`src/rtl/serial_sub_str.sv`:
```
// Bit-serial subtractor: diff = a - b - bin, one bit per clock, LSB first.
// The per-bit datapath is a structural full subtractor feeding a borrow flop.

module half_sub (
   input  logic x_i,
   input  logic y_i,
   output logic d_o,
   output logic bo_o
);
   assign d_o  = x_i ^ y_i;
   assign bo_o = ~x_i & y_i;
endmodule

module full_sub (
   input  logic x_i,
   input  logic y_i,
   input  logic bi_i,
   output logic d_o,
   output logic bo_o
);
   logic d1, b1, b2;

   half_sub u_hs0 (.x_i(x_i), .y_i(y_i),  .d_o(d1),  .bo_o(b1));
   half_sub u_hs1 (.x_i(d1),  .y_i(bi_i), .d_o(d_o), .bo_o(b2));

   assign bo_o = b1 | b2;
endmodule

module serial_sub_str #(
   parameter int WIDTH = 8
) (
   input  logic             clk,
   input  logic             rst_n,
   input  logic             start_i,
   input  logic [WIDTH-1:0] a_i,
   input  logic [WIDTH-1:0] b_i,
   input  logic             bin_i,
   output logic             busy_o,
   output logic             done_o,
   output logic [WIDTH-1:0] diff_o,
   output logic             bout_o
);
   localparam int CW = $clog2(WIDTH);

   typedef enum logic [1:0] {IDLE, RUN, DONE} state_t;

   state_t           state_q, state_d;
   logic [WIDTH-1:0] a_sr_q, a_sr_d;
   logic [WIDTH-1:0] b_sr_q, b_sr_d;
   logic [WIDTH-1:0] diff_q, diff_d;
   logic             brw_q, brw_d;
   logic             bout_q, bout_d;
   logic [CW-1:0]    cnt_q, cnt_d;

   logic accept, last, bit_d, bit_bo;

   // DONE accepts a new start just like IDLE, giving back-to-back operation.
   assign accept = start_i && (state_q != RUN);
   assign last   = (cnt_q == CW'(WIDTH - 1));

   full_sub u_fs (
      .x_i (a_sr_q[0]),
      .y_i (b_sr_q[0]),
      .bi_i(brw_q),
      .d_o (bit_d),
      .bo_o(bit_bo)
   );

   always_ff @(posedge clk or negedge rst_n) begin
      if (!rst_n) state_q <= IDLE;
      else        state_q <= state_d;
   end

   always_comb begin
      state_d = state_q;
      case (state_q)
         IDLE:    if (start_i) state_d = RUN;
         RUN:     if (last)    state_d = DONE;
         DONE:    state_d = start_i ? RUN : IDLE;
         default: state_d = IDLE;
      endcase
   end

   always_comb begin
      busy_o = (state_q == RUN);
      done_o = (state_q == DONE);
   end

   always_comb begin
      a_sr_d = a_sr_q;
      b_sr_d = b_sr_q;
      diff_d = diff_q;
      brw_d  = brw_q;
      bout_d = bout_q;
      cnt_d  = cnt_q;
      if (accept) begin
         a_sr_d = a_i;
         b_sr_d = b_i;
         brw_d  = bin_i;
         cnt_d  = '0;
      end else if (state_q == RUN) begin
         a_sr_d = a_sr_q >> 1;
         b_sr_d = b_sr_q >> 1;
         // Result bits enter at the MSB so bit 0 lands at the LSB after WIDTH shifts.
         diff_d = {bit_d, diff_q[WIDTH-1:1]};
         brw_d  = bit_bo;
         cnt_d  = cnt_q + CW'(1);
         if (last) bout_d = bit_bo;
      end
   end

   always_ff @(posedge clk or negedge rst_n) begin
      if (!rst_n) begin
         a_sr_q <= '0;
         b_sr_q <= '0;
         diff_q <= '0;
         brw_q  <= 1'b0;
         bout_q <= 1'b0;
         cnt_q  <= '0;
      end else begin
         a_sr_q <= a_sr_d;
         b_sr_q <= b_sr_d;
         diff_q <= diff_d;
         brw_q  <= brw_d;
         bout_q <= bout_d;
         cnt_q  <= cnt_d;
      end
   end

   assign diff_o = diff_q;
   assign bout_o = bout_q;
endmodule

```
`config.mk`:
```
export PLATFORM = asap7
export DESIGN_NAME = serial_sub_str
export DESIGN_NICKNAME = d
export VERILOG_FILES = /design/src/rtl/serial_sub_str.sv
export SDC_FILE = /design/constraint.sdc
export NUM_CORES = 1
export LEC_CHECK = 0
export BUFFER_PORTS_ARGS = -buffer_cell BUFx4_ASAP7_75t_R
export CORE_MARGIN = 2
export CORE_UTILIZATION = 45
export CORNER = TC
export DETAILED_ROUTE_END_ITERATION = 7
export GPL_ROUTABILITY_DRIVEN = 0
export PLACE_DENSITY = 0.78
export REMOVE_ABC_BUFFERS = 1
export SYNTH_ARGS = -nofsm -noshare
export SYNTH_HDL_FRONTEND = slang
export SYNTH_SLANG_ARGS = --single-unit
```
`constraint.sdc`:
```
# times in ps, capacitances in fF
create_clock -name clk -period 440 [get_ports clk]
set_clock_uncertainty 15 [all_clocks]
set_input_delay 22 -clock clk [delete_from_list [all_inputs] [get_ports clk]]
set_output_delay 22 -clock clk [all_outputs]
set_load 10 [all_outputs]
```
### Word-level counts from Yosys, hierarchy flattened

Cells that the tools add are included.

* register bits: 31
* logic and storage cells: 40

* $add $sub $neg: 1
* equality and inequality tests: 6
* multiplexer cells: 12
* bitwise logic cells: 8
* reductions and logical operators: 6

Operators with widths (count)
* two-way mux 8 bit: 4
* two-way mux 3 bit: 2
* one-hot mux 2 bit (3 select lines): 1
* two-way mux 2 bit: 2
* inequality test 2 x 1 -> 1 bit, second input constant: 2
* AND reduction 2 bit: 2
* adder 3 x 1 -> 3 bit, second input constant: 1
* == test 3 bit, second input constant: 1
* two-way mux 1 bit: 3
* NOT 1 bit: 3
* AND reduction 3 bit: 1
* AND 1 bit: 2
* == test 2 x 1 -> 1 bit, second input constant: 1
* == test 2 bit, second input constant: 1
* zero test 2 bit: 1
* inequality test 2 bit, second input constant: 1
* nonzero test 2 bit: 1
* bitwise XOR 1 bit: 2
* logical AND 1 bit: 1
* bitwise OR 1 bit: 1

### Longest topological paths before layout

Gate-level depths: netlist of the first run.

* word-level depth: 6
* mapped depth: 5

### Hierarchy

Synthesis of the first run repeated with hierarchy kept, for this count alone.

* cell total of the unflattened synthesis: 164
* area, all modules: 24.436 µm²

Modules (own cells, without submodules)
* serial_sub_str: times used 1, cells each 157, area an instance 23.649 µm², sequential area each 11.751 µm²
* half_sub: times used 2, cells each 3, area an instance 0.306 µm², sequential area each 0.000 µm²
* full_sub: times used 1, cells each 1, area an instance 0.175 µm², sequential area each 0.000 µm²

### Worst setup path after synthesis of the first run

Ideal clock, no wire load.

* path kind: reg-to-reg
* from: reg state_q[0]
* to: reg cnt_q[1]
* library setup time: 19.2 ps
* data arrival time: 181.3 ps
* data required time: 405.8 ps
* path slack: 224.5 ps
* cell stages (with the launch flop): 6
* buffers on the path: 2
* period minus slack after synthesis: 215.5 ps
* cell sequence: DFFASRHQNx1 > INVx4 > BUFx12f > BUFx12f > AND3x2 > OA31x2

* cells in the longest elaborated chain, start to end: 3
* elaborated cells between the ends (all ways): 5
* classes of those cells: eq/ne: 2; mux: 1; reduce/logical: 2

Ends and longest elaborated chain
* start: declaration: line 47 `state_t state_q, state_d;`
* start signal: assignment: line 71 `else state_q <= state_d;`
* inequality test 2 x 1 -> 1 bit: line 58 `assign accept = start_i && (state_q != RUN);`
* logical AND 1 bit: line 58
* two-way mux 3 bit / nonzero test 2 bit (equally long branches)
* end signal: assignment: line 126 `cnt_q <= cnt_d;`
* end: declaration: line 53 `logic [CW-1:0] cnt_q, cnt_d;`

Several ways; a longest one is shown, not always the timed one.
A chain may end at the register's enable or synchronous reset.

### Worst setup path in the final report of the first run

* from: reg state_q[0]
* to: out busy_o

* cells in the longest elaborated chain, start to end: 1

Ends and longest elaborated chain
* == test 2 x 1 -> 1 bit: line 85 `busy_o = (state_q == RUN);`
* end: declaration: line 38 `output logic busy_o,`

Every way passes these cells.

==> impl_metrics.yaml, run 1 <==
run_status:
  outcome: "finished clean"
timing:
  slew_viol_final: 0
  period_needed_ps: 358
  max_freq_ghz: 2.79
  fin_crit_sh_pct: 81.4
  tightest_slew_ps: 143
  rsz0062_at_grt: "false"
  max_slew_margin_pct: 55.4
  fin_tns_setup_ps: 0
  hold_viol_final: 0
  setup_viol: 0
final_layout:
  layout-drive-gt1-share_pct: 38.9
  fin_util_pct: 60.5
  n_antenna_cell: 0
  syn2layout_area_growth_pct: 28.7
  fillers: 277
  final_nets: 255
yosys:
  synth.top_cells.by_area: "DFFASRHQNx1 (50%), OA21x2 (9.9%), AO221x1 (9.2%)"
  synth_seq_cells: 31
  synth_top_area_cell: "DFFASRHQNx1"
  synth.top_cell.area_share_pct: 49.6
  synth_ff_type: "DFFASRHQNx1"
  yosysMostFrequentCell: "INVx1"
  avgSynthCellArea_sq_um: 0.150
  ys_top_cells_by_count: "INVx1 (32), DFFASRHQNx1 (31), OA21x2 (23)"
  yosys_warnings: 1
  ys_types: 28
  yosysSeqAreaShare_pct: 49.6
  syn_area_sq_um: 23.7
  synthArstFlopShare_pct: 100
  synth_cells: 158
clock_tree:
  cts_tree: "done"
  clock_path_buffers: 2
  cts.htree.levels: 2
  cts-root-buf: "BUFx2"
  postCtsSetupRepairBufs: 0
  clk_pin_slew_ps: 29
  clock_sinks: 31
  cts_buffers: 5
  clk_latency_ps: 50
critical_path:
  crit_path_top_delay_cell: "DFFASRHQNx1"
  cp_max_fo: 20
  crit_buf_inv: 3
  worstPathRequired_ps: 403
  setup.worst_path.class: "reg2out"
  path_cells: "INVx4, NAND2x2, INVx3, BUFx4"
  cpPeakStageDelay_ps: 103
  cp_top_family: "buffers and inverters"
  end_kind: "primary output"
  cp.depth: 4
  cp-start-kind: "flop"
  rr_worst_depth: 3
  crit_arrival_ps: 321
pwr:
  comb_power_share_pct: 52.4
  vdd_drop_max_v: 0.00268
  p_sw_share_pct: 39.6
  seq_power_share_pct: 36.3
  powerDensity_mw_per_mm2: 16000
  intPower_mw: 0.295
  clkPwrFrac_pct: 11.3
  p_leak_nw: 19.4
  p_switching_mw: 0.193
detailed_routing:
  wirelength_microns: 429
  drc: 0
  drt_iter0_markers: 50
  antenna_left: 0
  drt-wirelength-per-cell_microns: 1.50
  viasPerCell: 5.77
  dr.pass1.iters: 4
  vias: 1651
die:
  die_h_microns: 11.3
  fp.dieArea_sq_um: 127
  core_sq_um: 50.4
  ios: 31
  initial_core_util_pct: 47.0
  fp-row-count: 26
  chipWidth_microns: 11.3
global_route:
  grt_overflow_total: 0
  grt_max_degree: 33
  grt_pass1_vias: 1482
  track_usage_pct: 4.33
  grt_pass1_wl_microns: 710
placement:
  dp_hpwl_microns: 321
  portBuffers: 30
flow_run:
  maxCapViolCount: 0
worst_hold_path:
  min_path_type: "in2reg"
  whs_path_depth: 3
[sequential cells by signal, indices dropped and copies added (netlist names)]
signal,cells
cnt_q,3
b_sr_q,8
bout_o,1
a_sr_q,8
state_q,2
brw_q,1
diff_o,8
[final cells by class]
class	instances	area, sq um	area share [%]
repair buffers	49	4.45	14.6
flip-flops and latches	31	11.8	38.5
well taps	52	1.52	4.97
tie cells	31	1.36	4.45
multi-input cells	82	9.13	29.9
clock buffers	7	0.744	2.44
inverters	34	1.56	5.11
[power by group through the flow]
stage | logic, mW | registers (mW) | clock network [mW]
6_report | 0.255 | 0.177 | 0.0553
5_1_grt | 0.266 | 0.180 | 0.0591
4_1_cts | 0.257 | 0.177 | 0.0564
3_5_place_dp | 0.254 | 0.180 | 0
3_3_place_gp | 0.252 | 0.179 | 0
2_1_floorplan | 0.208 | 0.176 | 0
[routing by layer]
metal	up-vias	GRT usage [%]	wire, microns
M2	893	9.27	155
M6	0	0	0
M4	24	2.15	45
M7	-	0	0
M1	644	-	-
M3	90	8.30	208
M5	0	1.45	19
[worst paths after layout]
kind / end / slack, ps / startpoint
hold / removal: a_sr_q[7] / 9 / a_i[7]
hold reg to reg: bout_o / 42 / bout_o
min in group asynchronous: a_sr_q[7] / 11 / rst_n
max in group asynchronous: b_sr_q[1] / 365 / rst_n
setup reg to reg: cnt_q[1] / 153 / state_q[1]
setup / recovery: busy_o / 82 / state_q[0]
[worst register-to-register path: cells and delay by family (launching register included)]
family | cells | stage delay [ps]
AO/OA/AOI/OAI | 2 | 67
buffers and inverters | 1 | 70
flip-flops | 1 | 119
[cell families after synthesis]
kind of cell	Yosys count	share of synthesized area [%]
other cells	1	0.185
flops	31	49.6
xor+xnor	1	0.677
simple gates	32	12.2
buf+inv	44	11.7
compound gates	48	24.7
fa+ha+maj	1	0.861
[placed cells by master (no fill, tap or decap)]
cell	instances
AND2x2	1
AND3x1	1
AND3x2	1
AND5x1	1
AO21x1	2
AO21x2	1
AO221x1	15
AO22x1	1
AO31x2	1
AOI21x1	1
BUFx10	1
BUFx2	24
BUFx4	30
BUFx8	1
DFFASRHQNx1	31
FAx1	1
INVx1	32
INVx3	1
INVx4	1
NAND2x1	2
NAND2x2	1
NOR2x1	16
OA211x2	3
OA21x2	23
OA31x2	1
OR3x1	9
TIEHIx1	31
XNOR2x2	1
[per-stage QoR]
| stage | area [sq um] | setup WS, ps | total power, mW | hold WS (ps) | instances |
|---|---|---|---|---|---|
| final | 30.5 | 82.0 | 0.488 | 8.58 | 286 |
| after global routing | 30.5 | 61.1 | 0.506 | 4.82 | 286 |
| after floorplan | 23.8 | 170 | 0.383 | -14.2 | 178 |
| after global placement | 28.4 | 142 | 0.431 | 23.6 | 260 |
| after CTS | 30.5 | 79.4 | 0.491 | 7.04 | 286 |
| after detailed placement | 28.4 | 137 | 0.434 | 23.6 | 260 |
[repair_timing]
| action | in CTS | in global routing |
|---|---|---|
| hold endpoints to repair | 48 | 0 |
| gates resized for setup | 0 | 0 |
| hold buffers | 19 | 0 |
No activity file was read; power rests on OpenSTA's default activity.
==> run 2, diff against run 1 <==
- PLACE_DENSITY: 0.78 -> 0.8
- clock period: 440 -> 320 ps (I/O delays scaled with it)
==> impl_metrics.yaml, run 2 (synthesized netlist as in run 1, its figures left out) <==
run_status:
  outcome: "finished clean"
critical_path:
  cp_max_fo: 20
  rr_startpoint: "state_q[0]"
  worstPathRequired_ps: 289
  rr_worst_depth: 4
  path_cells: "INVx4, NAND2x2, INVx3, BUFx4"
  crit_arrival_ps: 272
  end_kind: "primary output"
  r2r-end: "diff_o[4]"
  setup.worst_path.class: "reg2out"
  cp-start-kind: "flop"
  cpPeakStageDelay_ps: 73
  r2r_slack_ps: 92
  crit_path_top_delay_cell: "DFFASRHQNx1"
die:
  die_h_microns: 11.3
  initial_core_util_pct: 47.0
  core_sq_um: 50.4
  fp-row-count: 26
  chipWidth_microns: 11.3
  fp.dieArea_sq_um: 127
  ios: 31
placement:
  portBuffers: 30
  dp_hpwl_microns: 318
final_layout:
  mostFrequentLayoutCells: "INVx1 (32), DFFASRHQNx1 (31), TIEHIx1 (31)"
  syn2layout_area_growth_pct: 30.0
  final_nets: 259
  mostFrequentLayoutCell: "INVx1"
  layout-drive-gt1-share_pct: 39.9
  n_antenna_cell: 0
clock_tree:
  clk_latency_ps: 50
  cts.htree.levels: 2
  cts_buffers: 5
  ctsResizeCount: 0
  cts-root-buf: "BUFx2"
  cts_tree: "done"
  clock_sinks: 31
  clk_pin_slew_ps: 27
  clock_path_buffers: 2
detailed_routing:
  antenna_left: 0
  dr.pass1.iters: 4
  wl_m3_microns: 217
  drt-wirelength-per-cell_microns: 1.52
  viasPerCell: 5.78
  drc: 0
  dr_wl_m4_microns: 45
  wirelength_microns: 441
  vias: 1676
  wl_m2_microns: 156
  drt_iter0_markers: 44
pwr:
  powerDensity_mw_per_mm2: 21900
  p_leak_nw: 19.9
  power.total_mw: 0.676
  vdd_drop_max_v: 0.00401
timing:
  max_slew_margin_pct: 57.3
  fin_tns_setup_ps: 0
  fin_crit_sh_pct: 94.7
  setup_viol: 0
  max_freq_ghz: 3.30
  slew_viol_final: 0
  tightest_slew_ps: 137
  rsz0062_at_grt: "false"
  hold_viol_final: 0
  hold_slack_ps: 4.72
  period_needed_ps: 303
flow_run:
  maxCapViolCount: 0
worst_hold_path:
  min_path_type: "in2async"
global_route:
  grt_pass1_vias: 1587
  grt_max_degree: 33
  grt_pass1_wl_microns: 715
  grt_overflow_total: 0
  track_usage_pct: 4.44
## run 2: changes by cell type in the layout (fill, tap and decap cells not counted)
cell and delta:
BUFx2 +2, BUFx3 +2
## run 2: layout make-up
class                   instances  area, sq um
tie cells                      31         1.36
clock buffers                   7        0.744
well taps                      52         1.52
fillers                       269         19.6
inverters                      34         1.56
repair buffers                 53         4.77
multi-input cells              82         9.13
flip-flops and latches         31         11.8
## run 2: how the worst max path moves through the flow
stage / startpoint / to / slack (ps) / depth (start not counted)
floorplan: state_q[0] / state_q[0] / 50 / 4
global placement: state_q[0] / busy_o / 76 / 4
detailed placement: state_q[0] / busy_o / 73 / 4
CTS: state_q[0] / busy_o / 14 / 4
global route: state_q[0] / busy_o / 2 / 4
finish: state_q[0] / busy_o / 17 / 4
## run 2: repair_timing
action	4_1_cts	5_1_grt
hold buffers	19	2
endpoints found under the hold margin	48	2
setup endpoints to repair	0	0
setup buffers	0	0
## run 2: where the power goes
part | leakage [nW] | switching (mW) | total, mW | internal, mW
Combinational | 13.4 | 0.192 | 0.363 | 0.171
Clock | 0.887 | 0.0371 | 0.0764 | 0.0393
Sequential | 5.58 | 0.0394 | 0.237 | 0.198
Total | 19.9 | 0.268 | 0.676 | 0.408
## run 2: per-layer routing
layer	track usage [%]	share of wire [%]
M5	1.72	5.0
M7	0	0
M6	0	0
M4	2.25	10
M3	8.84	49
M2	8.88	35
## run 2: worst max-delay path, delay by kind of cell, from the launching register on
| family | cells | cell delay, ps |
|---|---|---|
| buffers and inverters | 3 | 99 |
| flip-flops | 1 | 73 |
| AND/OR/NAND/NOR | 1 | 47 |
## run 2: stage by stage
step	worst slack, ps	std cells	area, sq um	util [%]
3_5_place_dp	73.3	262	28.5	56.6
6_report	17.1	290	30.8	61.1
5_1_grt	2.11	290	30.8	61.1
4_1_cts	14.2	288	30.7	60.8
2_1_floorplan	49.7	178	23.8	-
3_3_place_gp	75.7	262	28.5	56.6
==> run 3, diff against run 2 <==
- CELL_PAD_IN_SITES_DETAIL_PLACEMENT: unset -> 0
- CELL_PAD_IN_SITES_GLOBAL_PLACEMENT: unset -> 1
- CORE_UTILIZATION: 45 -> 41
- PLACE_DENSITY: 0.8 -> 0.87
==> impl_metrics.yaml, run 3 (synthesized netlist as in run 1, its figures left out) <==
detailed_routing:
  wl_m3_microns: 218
  drt-wirelength-per-cell_microns: 1.53
  antenna_left: 0
  dr_wl_m4_microns: 32
  drt_iter0_markers: 41
  wl_m2_microns: 168
  drc: 0
  wirelength_microns: 447
  vias: 1688
  viasPerCell: 5.76
  dr.pass1.iters: 4
clock_tree:
  cts_tree: "done"
  cts_buffers: 5
  clock_sinks: 31
  cts.htree.levels: 2
  clk_latency_ps: 50
  postCtsSetupRepairBufs: 0
  clock_path_buffers: 2
  cts-root-buf: "BUFx2"
  clk_pin_slew_ps: 28
timing:
  max_slew_margin_pct: 58.0
  period_needed_ps: 306
  max_freq_ghz: 3.27
  hold_viol_final: 0
  setup_ws_ps: 14.3
  fin_tns_setup_ps: 0
  tightest_slew_ps: 134
  rsz0062_at_grt: "false"
  fin_crit_sh_pct: 95.5
  setup_viol: 0
  slew_viol_final: 0
global_route:
  grt_max_degree: 33
  grt_pass1_wl_microns: 729
  track_usage_pct: 4.06
  grt_overflow_total: 0
  grt_pass1_vias: 1566
final_layout:
  mostFrequentLayoutCell: "INVx1"
  ff_latch_area_sq_um: 11.8
  layout-drive-gt1-share_pct: 40.2
  multi_input_area_sq_um: 9.13
  mostFrequentLayoutCells: "INVx1 (32), DFFASRHQNx1 (31), TIEHIx1 (31)"
  syn2layout_area_growth_pct: 30.1
  final_nets: 259
  n_antenna_cell: 0
  fillers: 313
critical_path:
  end_kind: "primary output"
  cp-start-kind: "flop"
  crit_arrival_ps: 275
  worstPathRequired_ps: 289
  r2r_slack_ps: 89
  setup.worst_path.class: "reg2out"
  cp_max_fo: 20
die:
  fp.dieArea_sq_um: 135
  die_h_microns: 11.6
  chipWidth_microns: 11.6
  core_sq_um: 54.7
  initial_core_util_pct: 43.3
  ios: 31
  fp-row-count: 27
flow_run:
  maxCapViolCount: 0
pwr:
  powerDensity_mw_per_mm2: 21700
  p_leak_nw: 19.8
  vdd_drop_max_v: 0.00421
placement:
  dp_slack_ps: 73.3
  dp_hpwl_microns: 315
  portBuffers: 30
run_status:
  outcome: "finished clean"
worst_hold_path:
  min_path_type: "in2async"
[run 3: cell type report]
class	count	share of cell area (%)
tap	54	5.10
inverter	34	5.06
timing repair buffer	53	15.5
sequential	31	38.1
clock buffer	8	2.32
multi-input combinational	82	29.6
tie	31	4.40
[run 3: worst paths after layout]
kind	start	endpoint	cells past startpoint
worst min register to register	bout_o	bout_o	1
max in group asynchronous	rst_n	diff_o[6]	3
worst max register to register	state_q[0]	diff_o[3]	4
worst max-delay path	state_q[0]	busy_o	4
min in group clk	start_i	state_q[0]	2
worst min-delay path	rst_n	b_sr_q[1]	3
[run 3: worst max-delay path, cell delays in order, from the launching register on]
cell         delay [ps]
DFFASRHQNx1          73
INVx4                25
NAND2x2              48
INVx3                28
BUFx4                45
[run 3: layer usage]
layer | up-vias | track usage [%] | share of wire, %
M1 | 653 | - | -
M3 | 81 | 7.93 | 49
M7 | - | 0 | 0
M6 | 0 | 0 | 0
M5 | 0 | 1.87 | 6.0
M4 | 31 | 1.85 | 7.2
M2 | 923 | 8.25 | 38
[run 3: stage by stage]
stage | cells | total power [mW] | hold WS, ps | instance area, sq um | util (%)
floorplan | 178 | 0.527 | -20.2 | 23.8 | -
global placement | 264 | 0.597 | 18.7 | 28.6 | 52.3
detailed placement | 264 | 0.600 | 18.7 | 28.6 | 52.3
CTS | 291 | 0.675 | 0.201 | 30.7 | 56.1
global route | 293 | 0.695 | 0.911 | 30.9 | 56.4
finish | 293 | 0.671 | 6.29 | 30.9 | 56.4
[run 3: repair_timing]
action,4_1_cts,5_1_grt
endpoints found under the hold margin,48,2
hold buffers,19,2
resized for setup,0,0
[run 3: report_power, final]
part	internal, mW	switching, mW
logic	0.171	0.191
registers	0.198	0.0381
clock network	0.0350	0.0376
total	0.404	0.267
